`src/rtl/spi_bridge_pkg.sv`:
```
// Shared definitions for the AHB/SPI bridge: sequencer state encoding, SPI mode constants
// and default widths. The AHB slave decodes spi_state_t for its status register.
package spi_bridge_pkg;

    typedef enum logic [2:0] {
        ST_IDLE  = 3'd0,
        ST_POP   = 3'd1,
        ST_LOAD  = 3'd2,
        ST_SHIFT = 3'd3,
        ST_PUSH  = 3'd4,
        ST_GAP   = 3'd5
    } spi_state_t;

    // {CPOL, CPHA}
    localparam logic [1:0] SPI_MODE0 = 2'b00;
    localparam logic       SCLK_IDLE = SPI_MODE0[1];

    localparam int DEF_DATA_WIDTH = 8;
    localparam int DEF_CLK_DIV    = 4;
    localparam int DEF_CS_GAP     = 2;

    function automatic int clog2_min1(input int value);
        return (value <= 2) ? 1 : $clog2(value);
    endfunction

endpackage

```
`src/rtl/spi_clk_div.sv`:
```
// SCLK generator: divides clk by 2*CLK_DIV while run is high and flags the cycle in which
// sclk is about to leave (rise_pulse) or return to (fall_pulse) its idle level.
module spi_clk_div
    import spi_bridge_pkg::*;
#(
    parameter int CLK_DIV = DEF_CLK_DIV
) (
    input  logic clk,
    input  logic reset,
    input  logic run,
    output logic sclk,
    output logic rise_pulse,
    output logic fall_pulse
);

    localparam int               DIV_W    = clog2_min1(CLK_DIV);
    localparam logic [DIV_W-1:0] DIV_LAST = DIV_W'(CLK_DIV - 1);

    logic [DIV_W-1:0] div_cnt;
    logic             wrap;

    assign wrap       = run && (div_cnt == DIV_LAST);
    assign rise_pulse = wrap && (sclk == SCLK_IDLE);
    assign fall_pulse = wrap && (sclk != SCLK_IDLE);

    // Dropping run parks the divider so the next frame starts with a full half-period.
    always_ff @(posedge clk or posedge reset) begin
        if (reset) begin
            div_cnt <= '0;
            sclk    <= SCLK_IDLE;
        end else if (!run) begin
            div_cnt <= '0;
            sclk    <= SCLK_IDLE;
        end else if (wrap) begin
            div_cnt <= '0;
            sclk    <= ~sclk;
        end else begin
            div_cnt <= div_cnt + DIV_W'(1);
        end
    end

endmodule

```
`src/rtl/spi_xfer_ctrl.sv`:
```
// SPI mode-0 master sequencer between the TX/RX byte FIFOs and the SPI pins:
// one TX byte popped, shifted out MSB first, and one RX byte pushed per cs_n window.
module spi_xfer_ctrl
    import spi_bridge_pkg::*;
#(
    parameter int DATA_WIDTH = DEF_DATA_WIDTH,
    parameter int CLK_DIV    = DEF_CLK_DIV,
    parameter int CS_GAP     = DEF_CS_GAP
) (
    input  logic                  clk,
    input  logic                  reset,
    input  logic                  enable,
    input  logic                  tx_empty,
    output logic                  tx_rd_en,
    input  logic [DATA_WIDTH-1:0] tx_dout,
    input  logic                  rx_full,
    output logic                  rx_wr_en,
    output logic [DATA_WIDTH-1:0] rx_din,
    output logic                  sclk,
    output logic                  mosi,
    input  logic                  miso,
    output logic                  cs_n,
    output logic                  busy
);

    localparam int               BIT_W    = clog2_min1(DATA_WIDTH);
    localparam int               GAP_W    = clog2_min1(CS_GAP + 1);
    localparam logic [BIT_W-1:0] BIT_LAST = BIT_W'(DATA_WIDTH - 1);
    localparam logic [GAP_W-1:0] GAP_LAST = GAP_W'(CS_GAP - 1);

    spi_state_t            state;
    spi_state_t            state_next;
    logic [BIT_W-1:0]      bit_cnt;
    logic [GAP_W-1:0]      gap_cnt;
    logic [DATA_WIDTH-1:0] tx_sr;
    logic [DATA_WIDTH-1:0] tx_next;
    logic [DATA_WIDTH-1:0] rx_sr;
    logic                  run;
    logic                  rise_pulse;
    logic                  fall_pulse;
    logic                  last_bit;

    spi_clk_div #(
        .CLK_DIV(CLK_DIV)
    ) u_clk_div (
        .clk       (clk),
        .reset     (reset),
        .run       (run),
        .sclk      (sclk),
        .rise_pulse(rise_pulse),
        .fall_pulse(fall_pulse)
    );

    // The final falling edge ends SHIFT instead of advancing, so bit_cnt never wraps.
    assign last_bit = fall_pulse && (bit_cnt == BIT_LAST);
    assign tx_next  = tx_sr << 1;
    assign rx_din   = rx_sr;

    always_ff @(posedge clk or posedge reset) begin
        if (reset) begin
            state <= ST_IDLE;
        end else begin
            state <= state_next;
        end
    end

    always_comb begin
        state_next = state;
        tx_rd_en   = 1'b0;
        rx_wr_en   = 1'b0;
        run        = 1'b0;
        busy       = (state != ST_IDLE);
        case (state)
            ST_IDLE: begin
                if (enable && !tx_empty) begin
                    state_next = ST_POP;
                end
            end
            ST_POP: begin
                tx_rd_en   = 1'b1;
                state_next = ST_LOAD;
            end
            ST_LOAD: begin
                state_next = ST_SHIFT;
            end
            ST_SHIFT: begin
                run = 1'b1;
                if (last_bit) begin
                    state_next = ST_PUSH;
                end
            end
            ST_PUSH: begin
                // Hold the frame (cs_n low) until the RX FIFO has room.
                if (!rx_full) begin
                    rx_wr_en   = 1'b1;
                    state_next = ST_GAP;
                end
            end
            ST_GAP: begin
                if (gap_cnt == GAP_LAST) begin
                    state_next = ST_IDLE;
                end
            end
            default: begin
                state_next = ST_IDLE;
            end
        endcase
    end

    always_ff @(posedge clk or posedge reset) begin
        if (reset) begin
            cs_n    <= 1'b1;
            mosi    <= 1'b0;
            bit_cnt <= '0;
            gap_cnt <= '0;
            rx_sr   <= '0;
        end else begin
            case (state)
                ST_LOAD: begin
                    cs_n    <= 1'b0;
                    mosi    <= tx_dout[DATA_WIDTH-1];
                    bit_cnt <= '0;
                end
                ST_SHIFT: begin
                    if (rise_pulse) begin
                        rx_sr <= (rx_sr << 1) | DATA_WIDTH'(miso);
                    end
                    if (fall_pulse && !last_bit) begin
                        bit_cnt <= bit_cnt + BIT_W'(1);
                        mosi    <= tx_next[DATA_WIDTH-1];
                    end
                end
                ST_PUSH: begin
                    if (!rx_full) begin
                        cs_n    <= 1'b1;
                        mosi    <= 1'b0;
                        bit_cnt <= '0;
                        gap_cnt <= '0;
                    end
                end
                ST_GAP: begin
                    gap_cnt <= (gap_cnt == GAP_LAST) ? '0 : gap_cnt + GAP_W'(1);
                end
                default: begin
                end
            endcase
        end
    end

    // Data-only shift register; its content is meaningless until LOAD.
    always_ff @(posedge clk) begin
        if (state == ST_LOAD) begin
            tx_sr <= tx_dout;
        end else if (state == ST_SHIFT && fall_pulse && !last_bit) begin
            tx_sr <= tx_next;
        end
    end

endmodule

```
`config.mk`:
```
export PLATFORM = ihp-sg13g2
export DESIGN_NAME = spi_xfer_ctrl
export DESIGN_NICKNAME = d
export VERILOG_FILES = /design/src/rtl/spi_bridge_pkg.sv /design/src/rtl/spi_clk_div.sv /design/src/rtl/spi_xfer_ctrl.sv
export SDC_FILE = /design/constraint.sdc
export NUM_CORES = 1
export LEC_CHECK = 0
export ABC_CLOCK_PERIOD_IN_PS = 1300
export BUFFER_PORTS_ARGS = -buffer_cell sg13g2_buf_4
export CORE_MARGIN = 20
export CORE_UTILIZATION = 45
export CTS_CLUSTER_DIAMETER = 120
export CTS_CLUSTER_SIZE = 4
export DETAILED_ROUTE_END_ITERATION = 16
export GPL_ROUTABILITY_DRIVEN = 0
export GPL_TIMING_DRIVEN = 0
export PLACE_DENSITY = 0.68
export SLEW_MARGIN = 0
export SYNTH_ARGS = -nofsm -noshare
export SYNTH_HDL_FRONTEND = slang
export SYNTH_SLANG_ARGS = --single-unit
```
`constraint.sdc`:
```
create_clock -name clk -period 1.3 [get_ports clk]
set_input_delay 0.13 -clock clk [delete_from_list [all_inputs] [get_ports clk]]
set_output_delay 0.13 -clock clk [all_outputs]
set_load 0.05 [all_outputs]
```
==> results of run 1 <==
[report_power, final]
group / total [mW] / internal, mW / switching, mW
Sequential: 1.60 / 1.48 / 0.118
Combinational: 0.714 / 0.321 / 0.393
Clock: 0.309 / 0.142 / 0.167
Total: 2.63 / 1.95 / 0.678
[area by class of cell]
class / count / area [µm²]
inverter: 16 / 87.1
sequential: 28 / 1370
tie: 7 / 50.8
timing repair buffer: 35 / 454
fill: 275 / 1950
clock buffer: 5 / 72.6
buffer: 5 / 59.9
multi-input combinational: 86 / 953
[per-layer routing]
metal   GRT usage  wire, µm  up-vias
Metal1          -         -      575
Metal2      0.131      2460      487
Metal3     0.0767      1850       33
Metal4          0       129        0
Metal5          0         0        -
[per-stage QoR]
step,util,worst slack (ns),power (mW),area (µm²)
2_1_floorplan,-,0.205,2.08,2500
3_3_place_gp,0.580,0.140,2.27,2900
3_5_place_dp,0.591,0.0131,2.31,2950
4_1_cts,0.607,0.0102,2.63,3030
5_1_grt,0.610,-0.000195,2.75,3050
6_report,0.610,0.102,2.63,3050
[worst max-delay path by stage]
stage / slack [ns] / end
after floorplan: 0.20 / tx_sr[4]$_DFFE_PP_
after global placement: 0.14 / rx_din[0]$_DFFE_PP0P_
after detailed placement: 0.01 / tx_sr[5]$_DFFE_PP_
after CTS: 0.01 / tx_sr[5]$_DFFE_PP_
after global routing: -0.0002 / tx_sr[4]$_DFFE_PP_
final: 0.10 / tx_sr[5]$_DFFE_PP_
[worst reg2reg max path, stage by stage, from the launching register on]
cell and delay, ns:
dfrbpq_1 0.26, nand2b_1 0.15, nor4_2 0.20, buf_2 0.14, buf_1 0.15, a21oi_1 0.10
a22oi_1 0.08
[timing repair]
item | 4_1_cts | 5_1_grt
gates resized for setup | 1 | 3
setup buffers | 0 | 0
setup endpoints to repair | 2 | 5
hold buffers | 0 | 0
[kinds of logic (layout without fill, tap and decap cells)]
| logic type | Yosys count | count (layout) | synth area share |
|---|---|---|---|
| xor+xnor | 2 | 2 | 0.0118 |
| compound gates | 30 | 30 | 0.123 |
| buf+inv | 21 | 61 | 0.0597 |
| mux | 10 | 10 | 0.0797 |
| flops | 28 | 28 | 0.558 |
| other cells | 1 | 7 | 0.00295 |
| simple gates | 44 | 44 | 0.165 |
[flip-flops by register name, summed over array words and instances, names as in the netlist]
name	cells
tx_sr	7
state	3
cs_n	1
gap_cnt	2
u_clk_div.div_cnt	2
u_clk_div.sclk	1
mosi	1
rx_din	8
bit_cnt	3
[cell usage in the layout (no fill, tap or decap), types with 6 or more instances in the layout]
cell type | netlist | layout
mux2_2 | 8 | 8
a21oi_1 | 8 | 8
buf_1 | 0 | 6
buf_4 | 0 | 32
nand2b_1 | 9 | 9
dfrbpq_1 | 28 | 28
inv_1 | 16 | 16
tiehi | 1 | 7
nor3_1 | 7 | 6
nor2_1 | 8 | 8
o21ai_1 | 10 | 10
a22oi_1 | 9 | 9
buf_2 | 4 | 6
[synth_stat cells]
cell type and count:
xnor2_1 1, dfrbpq_1 28, nand2_1 5, and3_1 1, a221oi_1 2, nand3_1 2, mux2_1 2, xor2_1 1
nor2_1 8, tiehi 1, a21o_1 1, nand4_1 1, nand2b_1 9, a21oi_1 8, inv_1 16, nand3b_1 2
nor4_2 1, mux2_2 8, a22oi_1 9, nor2b_1 3, buf_2 4, o21ai_1 10, nor4_1 1, nor3_1 7
or2_1 1, and2_1 1, nand2_2 2, buf_8 1
==> results.ini, run 1 <==
[die]
pin_count=28
initial_utilization=0.492
dieHeight_um=114
fp.dieArea_mm2=0.0130
num_rows=18
n_tap_cell=0
core_area_mm2=0.00500
die_w_um=114

[clocking]
cts_sinks=28
cts-root-buf=buf_4
clk-insertion-delay-late_ns=0.19
htreeDepth=2
clockBufferDepth=2
cts_tree=done
clkTransAtPathRegs_ns=0.05
cts_buffers=5

[routing]
avgRoutedWirePerCell_um=24.4
num_vias=1095
vias_per_cell=6.02
drc_errors=0
ant_nets=0
drtPass1Iterations=4
totalWireLength_um=4440
drtIter0Drc=56

[yosys]
yosysWarnings=1
syn_area_per_cell_um2=18.1
synth.largest_area_cell=dfrbpq_1
yosys.area.top_type_share=0.558
synth_area_mm2=0.00246
yosysSeqAreaShare=0.558
ys_ff_latch=28
syn_inst=136
synthTopCellsByArea=dfrbpq_1 (56%), mux2_2 (6.5%), a22oi_1 (4.0%)
yosys.cell_types.count=28

[power]
irDropWorstVdd_mv=9.52
p_leak_nw=139
power_density_mw_per_mm2=861

[layout]
drive_gt1_frac=0.286
nets=198
layout.cells.non_filler=182
area_growth_pct=23.9
diodes=0

[setup_path]
critPathRequiredTime_ns=1.36
cp_top_family=simple AND/OR/NAND/NOR gates
crit_buf_inv=2
cp_max_fo=8
rrSetupSlack_ns=0.10
cp_slowest_stage_delay_ns=0.26
cp.arrival_ns=1.26
timing.rr.end=tx_sr[5]$_DFFE_PP_
worstSetupEndpointType=register
crit_slowest_cell=dfrbpq_1
start_kind=register
cp_cell_sequence=nand2b_1 > nor4_2 > buf_2 > buf_1 > a21oi_1 > a22oi_1
crit_start=state[2]$_DFFE_PP0P_
worstSetupPathDepth=6
critical_path_class=reg -> reg
crit-reg2reg-launch=state[2]$_DFFE_PP0P_
worstRegToRegCells=6

[sta]
timing.slew.headroom=0.813
whs_ns=0.103
clock_skew_ns=0.00727
max_freq_mhz=835
drv_fanout=0
finalSetupViolCount=0
tightest_slew_ns=0.470
fin_tns_setup_ns=0
hold_violations=0
fin_crit_ns=1.20
slew_viol_final=0
fin_crit_sh=0.922

[placement]
dp_hpwl_um=3560
port_buffers=27
dp_cells=177

[global_routing]
grt_pass1_wl_um=7130
grt_overflow=0
grt_pass1_vias=1149
grt_start_max_net_pins=9
grt_antenna_before_repair=0
grt.total_usage=0.0502

[min_path]
hold_depth=3
min_from=tx_dout[0]
hp-class=in -> reg
hold_end=tx_sr[0]$_SDFFCE_PN0P_

[run_status]
outcome=finished, final reports clean

[flow_run]
cap_violations=0

No activity file was read; power rests on OpenSTA's default activity.
==> run 2, diff against run 1 <==
==> constraint.sdc (replaced) <==
create_clock -name clk -period 1.3 [get_ports clk]
set_input_delay 0.195 -clock clk [delete_from_list [all_inputs] [get_ports clk]]
set_output_delay 0.195 -clock clk [all_outputs]
set_load 0.05 [all_outputs]
==> run 2 against run 1 <==
- total power is essentially flat
- worst hold slack improved by 0.066 ns
- combinational power fell by 0.7%
- register-to-register slack hardly changed
- fmax shrank 0.49%
- routed wire length shrank 0.11%
- clock power is essentially flat
- core utilization grew 0.25 points
- global-route usage is the same
- sequential power about the same
- final area up 0.42%
- critical path type is now reg -> out
- critical endpoint is now tx_rd_en
- largest power group unchanged
==> results.ini, run 2 (synthesis gave the netlist of run 1 again) <==
[global_routing]
grt_overflow=0  ; unchanged
grt_pass1_vias=1149  ; unchanged
grt.total_usage=0.0502  ; unchanged
grt_antenna_before_repair=0  ; unchanged
grt_start_max_net_pins=9  ; unchanged
grt_pass1_wl_um=7130  ; unchanged

[sta]
fin_crit_ns=1.20  ; +0.00589 ns
drv_fanout=0  ; unchanged
max_freq_mhz=830  ; -0.49%
hold_violations=0  ; unchanged
tightest_slew_ns=0.470  ; -0.000000238 ns
slew_viol_final=0  ; unchanged
timing.slew.headroom=0.813  ; unchanged
clock_skew_ns=0.00710  ; -0.000170 ns
finalSetupViolCount=0  ; unchanged
whs_ns=0.169  ; +0.0657 ns
fin_crit_sh=0.926  ; +0.00453

[setup_path]
critical_path_class=reg -> out
critPathRequiredTime_ns=1.11  ; -0.25 ns
cp_max_fo=8  ; unchanged
start_kind=register
worstSetupEndpointType=output port
cp.arrival_ns=1.01  ; -0.25 ns

[routing]
drtPass1Iterations=4  ; unchanged
totalWireLength_um=4440  ; -0.11%
wl_metal4_um=121  ; -6.2%
avgRoutedWirePerCell_um=24.4  ; -0.11%
wl_metal2_um=2480  ; +0.53%
metal3_length_um=1840  ; -0.49%
drtIter0Drc=66  ; +18%
topRoutingLayerUsed=Metal4
num_vias=1089  ; -0.55%
drc_errors=0  ; unchanged
vias_per_cell=5.98  ; -0.55%
ant_nets=0  ; unchanged

[layout]
nets=198  ; unchanged
final_cell_mix=buf_4 (32), dfrbpq_1 (27), inv_1 (16)
fillers=276  ; +0.36%
drive_gt1_frac=0.302  ; +0.0165
area_growth_pct=24.4
largest_reg_flops=8  ; unchanged
diodes=0  ; unchanged
final_common_cell=buf_4
fin_area_mm2=0.00306  ; +0.42%

[placement]
port_buffers=27  ; unchanged
dp_hpwl_um=3560  ; unchanged
postPlaceCellArea_mm2=0.00295  ; unchanged

[power]
clkPwrFrac=0.118  ; about the same
irDropWorstVdd_mv=9.46  ; -0.65%
p_leak_nw=138  ; -0.72%
p_int_mw=1.95  ; about the same
p_sw_frac=0.258  ; about the same
power_density_mw_per_mm2=858  ; -0.44%
power_frac_seq=0.612  ; +0.002
p_switching_mw=0.677  ; -0.10%
pwr-share-comb=0.270  ; -0.002

[clocking]
clk-insertion-delay-late_ns=0.19  ; about the same
cts-root-buf=buf_4
clockBufferDepth=2  ; unchanged
ctsHoldBuffers=0  ; unchanged
cts_tree=done
htreeDepth=2  ; unchanged
cts_sinks=28  ; unchanged
cts_buffers=5  ; unchanged
clkTransAtPathRegs_ns=0.05  ; about the same

[flow_run]
cap_violations=0  ; unchanged

[die]
n_tap_cell=0  ; unchanged
die_w_um=114  ; unchanged
pin_count=28  ; unchanged
core_area_mm2=0.00500  ; unchanged
fp.dieArea_mm2=0.0130  ; unchanged
num_rows=18  ; unchanged
initial_utilization=0.492  ; unchanged
dieHeight_um=114  ; unchanged

[min_path]
hp-class=in -> reg

[run_status]
outcome=finished, final reports clean

## run 2: per-stage QoR
stage / util / setup slack (ns) / power (mW) / std cells / TNS (ns)
after detailed placement: 0.591 / 0.0131 / 2.31 / 177 / 0
after global routing: 0.613 / -0.0000950 / 2.75 / 182 / -0.0000950
final: 0.613 / 0.0958 / 2.63 / 182 / 0
after global placement: 0.580 / 0.140 / 2.27 / 169 / 0
after floorplan: - / 0.205 / 2.08 / 142 / 0
after CTS: 0.607 / 0.00813 / 2.63 / 182 / 0
## run 2: timing repair
action                     CTS  global route
gates cloned                 0             0
resized for setup            1             6
setup endpoints to repair    2             7
setup buffers                0             0
## run 2: worst paths after layout
| kind | slack (ns) | to | cells past startpoint | start |
|---|---|---|---|---|
| min in group asynchronous | 0.26 | u_clk_div.sclk$_DFFE_PP0P_ | 2 | reset |
| max reg2reg | 0.11 | state[0]$_DFFE_PP0P_ | 4 | bit_cnt[1]$_DFFE_PP0P_ |
| max in group asynchronous | 0.56 | rx_din[7]$_DFFE_PP0P_ | 4 | reset |
| min reg2reg | 0.29 | bit_cnt[2]$_DFFE_PP0P_ | 2 | bit_cnt[2]$_DFFE_PP0P_ |
| max | 0.1 | tx_rd_en | 5 | state[0]$_DFFE_PP0P_ |
| min | 0.17 | tx_sr[0]$_SDFFCE_PN0P_ | 3 | tx_dout[0] |
## run 2: cell type report
| cell class | instances | area (µm²) | area share |
|---|---|---|---|
| plain buffers | 5 | 59.9 | 0.0196 |
| clock buffers | 5 | 72.6 | 0.0237 |
| inverters | 16 | 87.1 | 0.0285 |
| multi-input cells | 86 | 963 | 0.315 |
| flip-flops and latches | 28 | 1370 | 0.449 |
| tie cells | 7 | 50.8 | 0.0166 |
| repair buffers | 35 | 454 | 0.148 |
## run 2: power groups by stage
stage	registers, mW	logic, mW	clock network [mW]
after CTS	1.60	0.706	0.320
after floorplan	1.69	0.388	0
after global routing	1.63	0.772	0.349
after detailed placement	1.62	0.695	0
after global placement	1.61	0.661	0
final	1.61	0.709	0.309
## run 2: per-layer routing
| metal | track usage | vias to the layer above |
|---|---|---|
| Metal4 | 0 | 0 |
| Metal1 | - | 574 |
| Metal2 | 0.131 | 486 |
| Metal3 | 0.0767 | 29 |
| Metal5 | 0 | - |
## run 2: critical path, stage by stage, from the launching register on
cell      delay (ns)
dfrbpq_2        0.22
buf_2           0.10
buf_2           0.13
inv_1           0.06
nor3_1          0.14
buf_4           0.17
==> run 3, diff against run 2 <==
PLACE_DENSITY = default   (was 0.68)
PLACE_DENSITY_LB_ADDON = 0.12   (was default)
==> run 3 against run 2 <==
- combinational power about the same
- via count decreased by 2.9%
- highest routed layer is now Metal5
- total power decreased by 0.21%
==> results.ini, run 3 (synthesis gave the netlist of run 1 again) <==
[placement]
dp_hpwl_um=3440  ; -3.3%
postPlaceCellArea_mm2=0.00296  ; +0.25%
port_buffers=27  ; unchanged
dp_slack_ns=-0.0362  ; -0.0493 ns

[die]
fp.dieArea_mm2=0.0130  ; unchanged
pin_count=28  ; unchanged
initial_utilization=0.492  ; unchanged
n_tap_cell=0  ; unchanged
dieHeight_um=114  ; unchanged
die_w_um=114  ; unchanged
core_area_mm2=0.00500  ; unchanged
num_rows=18  ; unchanged

[global_routing]
grt_overflow=0  ; unchanged
grtUsagemetal2=0.135  ; +0.00452
use_metal3=0.0681  ; -0.00852
gr-usage-metal4=0  ; unchanged
grt_pass1_wl_um=6940  ; -2.6%
busiest_layer=Metal2
grt.total_usage=0.0487  ; -0.00146
grt_pass1_vias=1110  ; -3.4%
grt_start_max_net_pins=9  ; unchanged
grt_antenna_before_repair=0  ; unchanged

[sta]
timing.slew.headroom=0.902  ; +0.0897
hold_violations=0  ; unchanged
drv_fanout=0  ; unchanged
tightest_slew_ns=0.245  ; -0.225 ns
clock_skew_ns=0.00618  ; -0.000922 ns
finalWorstSetupSlack_ns=0.0949  ; -0.000947 ns
rsz0062_at_grt=false
fin_crit_ns=1.21  ; +0.000947 ns
whs_ns=0.168  ; -0.00102 ns
finalSetupViolCount=0  ; unchanged
slew_viol_final=0  ; unchanged
fin_tns_setup_ns=0  ; unchanged
max_freq_mhz=830  ; about the same
fin_crit_sh=0.927  ; about the same

[layout]
fin_area_mm2=0.00308  ; +0.77%
diodes=0  ; unchanged
drive_gt1_frac=0.299  ; -0.00328
largest_reg_flops=8  ; unchanged
fin_util=0.617  ; +0.00472
fillers=250  ; -9.4%
area_growth_pct=25.4
nets=200  ; +1.0%
final_cell_mix=buf_4 (32), dfrbpq_1 (27), inv_1 (16)
final_common_cell=buf_4

[routing]
totalWireLength_um=4260  ; -4.0%
avgRoutedWirePerCell_um=23.1  ; -5.1%
ant_nets=0  ; unchanged
metal3_length_um=1660  ; -9.6%
drtIter0Drc=77  ; +17%
wl_metal2_um=2500  ; +0.93%
wl_metal4_um=91  ; -25%
vias_per_cell=5.74  ; -4.0%
drc_errors=0  ; unchanged
drtPass1Iterations=4  ; unchanged
num_vias=1057  ; -2.9%

[clocking]
clockBufferDepth=2  ; unchanged
clk-insertion-delay-late_ns=0.19  ; about the same
clkTransAtPathRegs_ns=0.05  ; about the same
htreeDepth=2  ; unchanged
cts-root-buf=buf_4
cts_tree=done
cts_buffers=5  ; unchanged
cts_sinks=28  ; unchanged
ctsHoldBuffers=0  ; unchanged

[power]
irDropWorstVdd_mv=5.59  ; -41%
p_leak_nw=142  ; +2.9%
power_density_mw_per_mm2=849  ; -0.97%

[setup_path]
critical_path_class=reg -> out
critPathRequiredTime_ns=1.11  ; about the same
cp_max_fo=8  ; unchanged
start_kind=register
worstRegToRegCells=7  ; +3
worstSetupEndpointType=output port
cp.arrival_ns=1.01  ; about the same

[min_path]
hp-class=in -> reg
hold_depth=3  ; unchanged

[flow_run]
cap_violations=0  ; unchanged

[run_status]
outcome=finished, final reports clean

==> run 3: cell types whose count changed in the layout (fill, tap and decap cells not counted), sizes merged <==
cell / delta
buf: +2
==> run 3: routing by layer <==
| metal | vias to the layer above | part of all wire |
|---|---|---|
| Metal5 | - | 0.00047 |
| Metal3 | 33 | 0.39 |
| Metal2 | 442 | 0.59 |
| Metal1 | 580 | - |
| Metal4 | 2 | 0.021 |
==> run 3: worst paths after layout <==
check	start	endpoint	slack, ns
setup / recovery	state[0]$_DFFE_PP0P_	tx_rd_en	0.09
hold reg to reg	bit_cnt[2]$_DFFE_PP0P_	bit_cnt[2]$_DFFE_PP0P_	0.30
max in group asynchronous	reset	u_clk_div.div_cnt[1]$_DFF_PP0_	0.66
min in group asynchronous	reset	u_clk_div.sclk$_DFFE_PP0P_	0.32
setup reg to reg	state[0]$_DFFE_PP0P_	tx_sr[6]$_DFFE_PP_	0.13
hold / removal	tx_dout[0]	tx_sr[0]$_SDFFCE_PN0P_	0.17
==> run 3: cell type report <==
class | instances | area [µm²] | area share
buffer | 5 | 59.9 | 0.0194
clock buffer | 5 | 72.6 | 0.0235
inverter | 16 | 87.1 | 0.0282
multi-input combinational | 86 | 956 | 0.310
sequential | 28 | 1370 | 0.445
tie | 7 | 50.8 | 0.0165
timing repair buffer | 37 | 484 | 0.157
==> run 3: worst max-delay path: stages (launching register included) <==
cell and delay (ns):
dfrbpq_1 0.25, buf_2 0.12, buf_2 0.12, inv_1 0.06, nor3_1 0.11, buf_4 0.16
==> run 3: timing repair <==
| action | 4_1_cts | 5_1_grt |
|---|---|---|
| gates resized for setup | 1 | 5 |
| pin swaps | 1 | 0 |
| setup buffers | 1 | 0 |
| cloned | 0 | 0 |
| setup endpoints to repair | 11 | 10 |
==> run 3: power by group <==
part | switching, mW | internal (mW) | total (mW)
Combinational | 0.387 | 0.325 | 0.712
Sequential | 0.114 | 1.48 | 1.60
Clock | 0.166 | 0.142 | 0.308
==> run 3: metrics by stage <==
step                      power (mW)  cells
final                           2.62    184
after CTS                       2.63    184
after global placement          2.27    169
after floorplan                 2.08    142
after global routing            2.75    184
after detailed placement        2.31    178
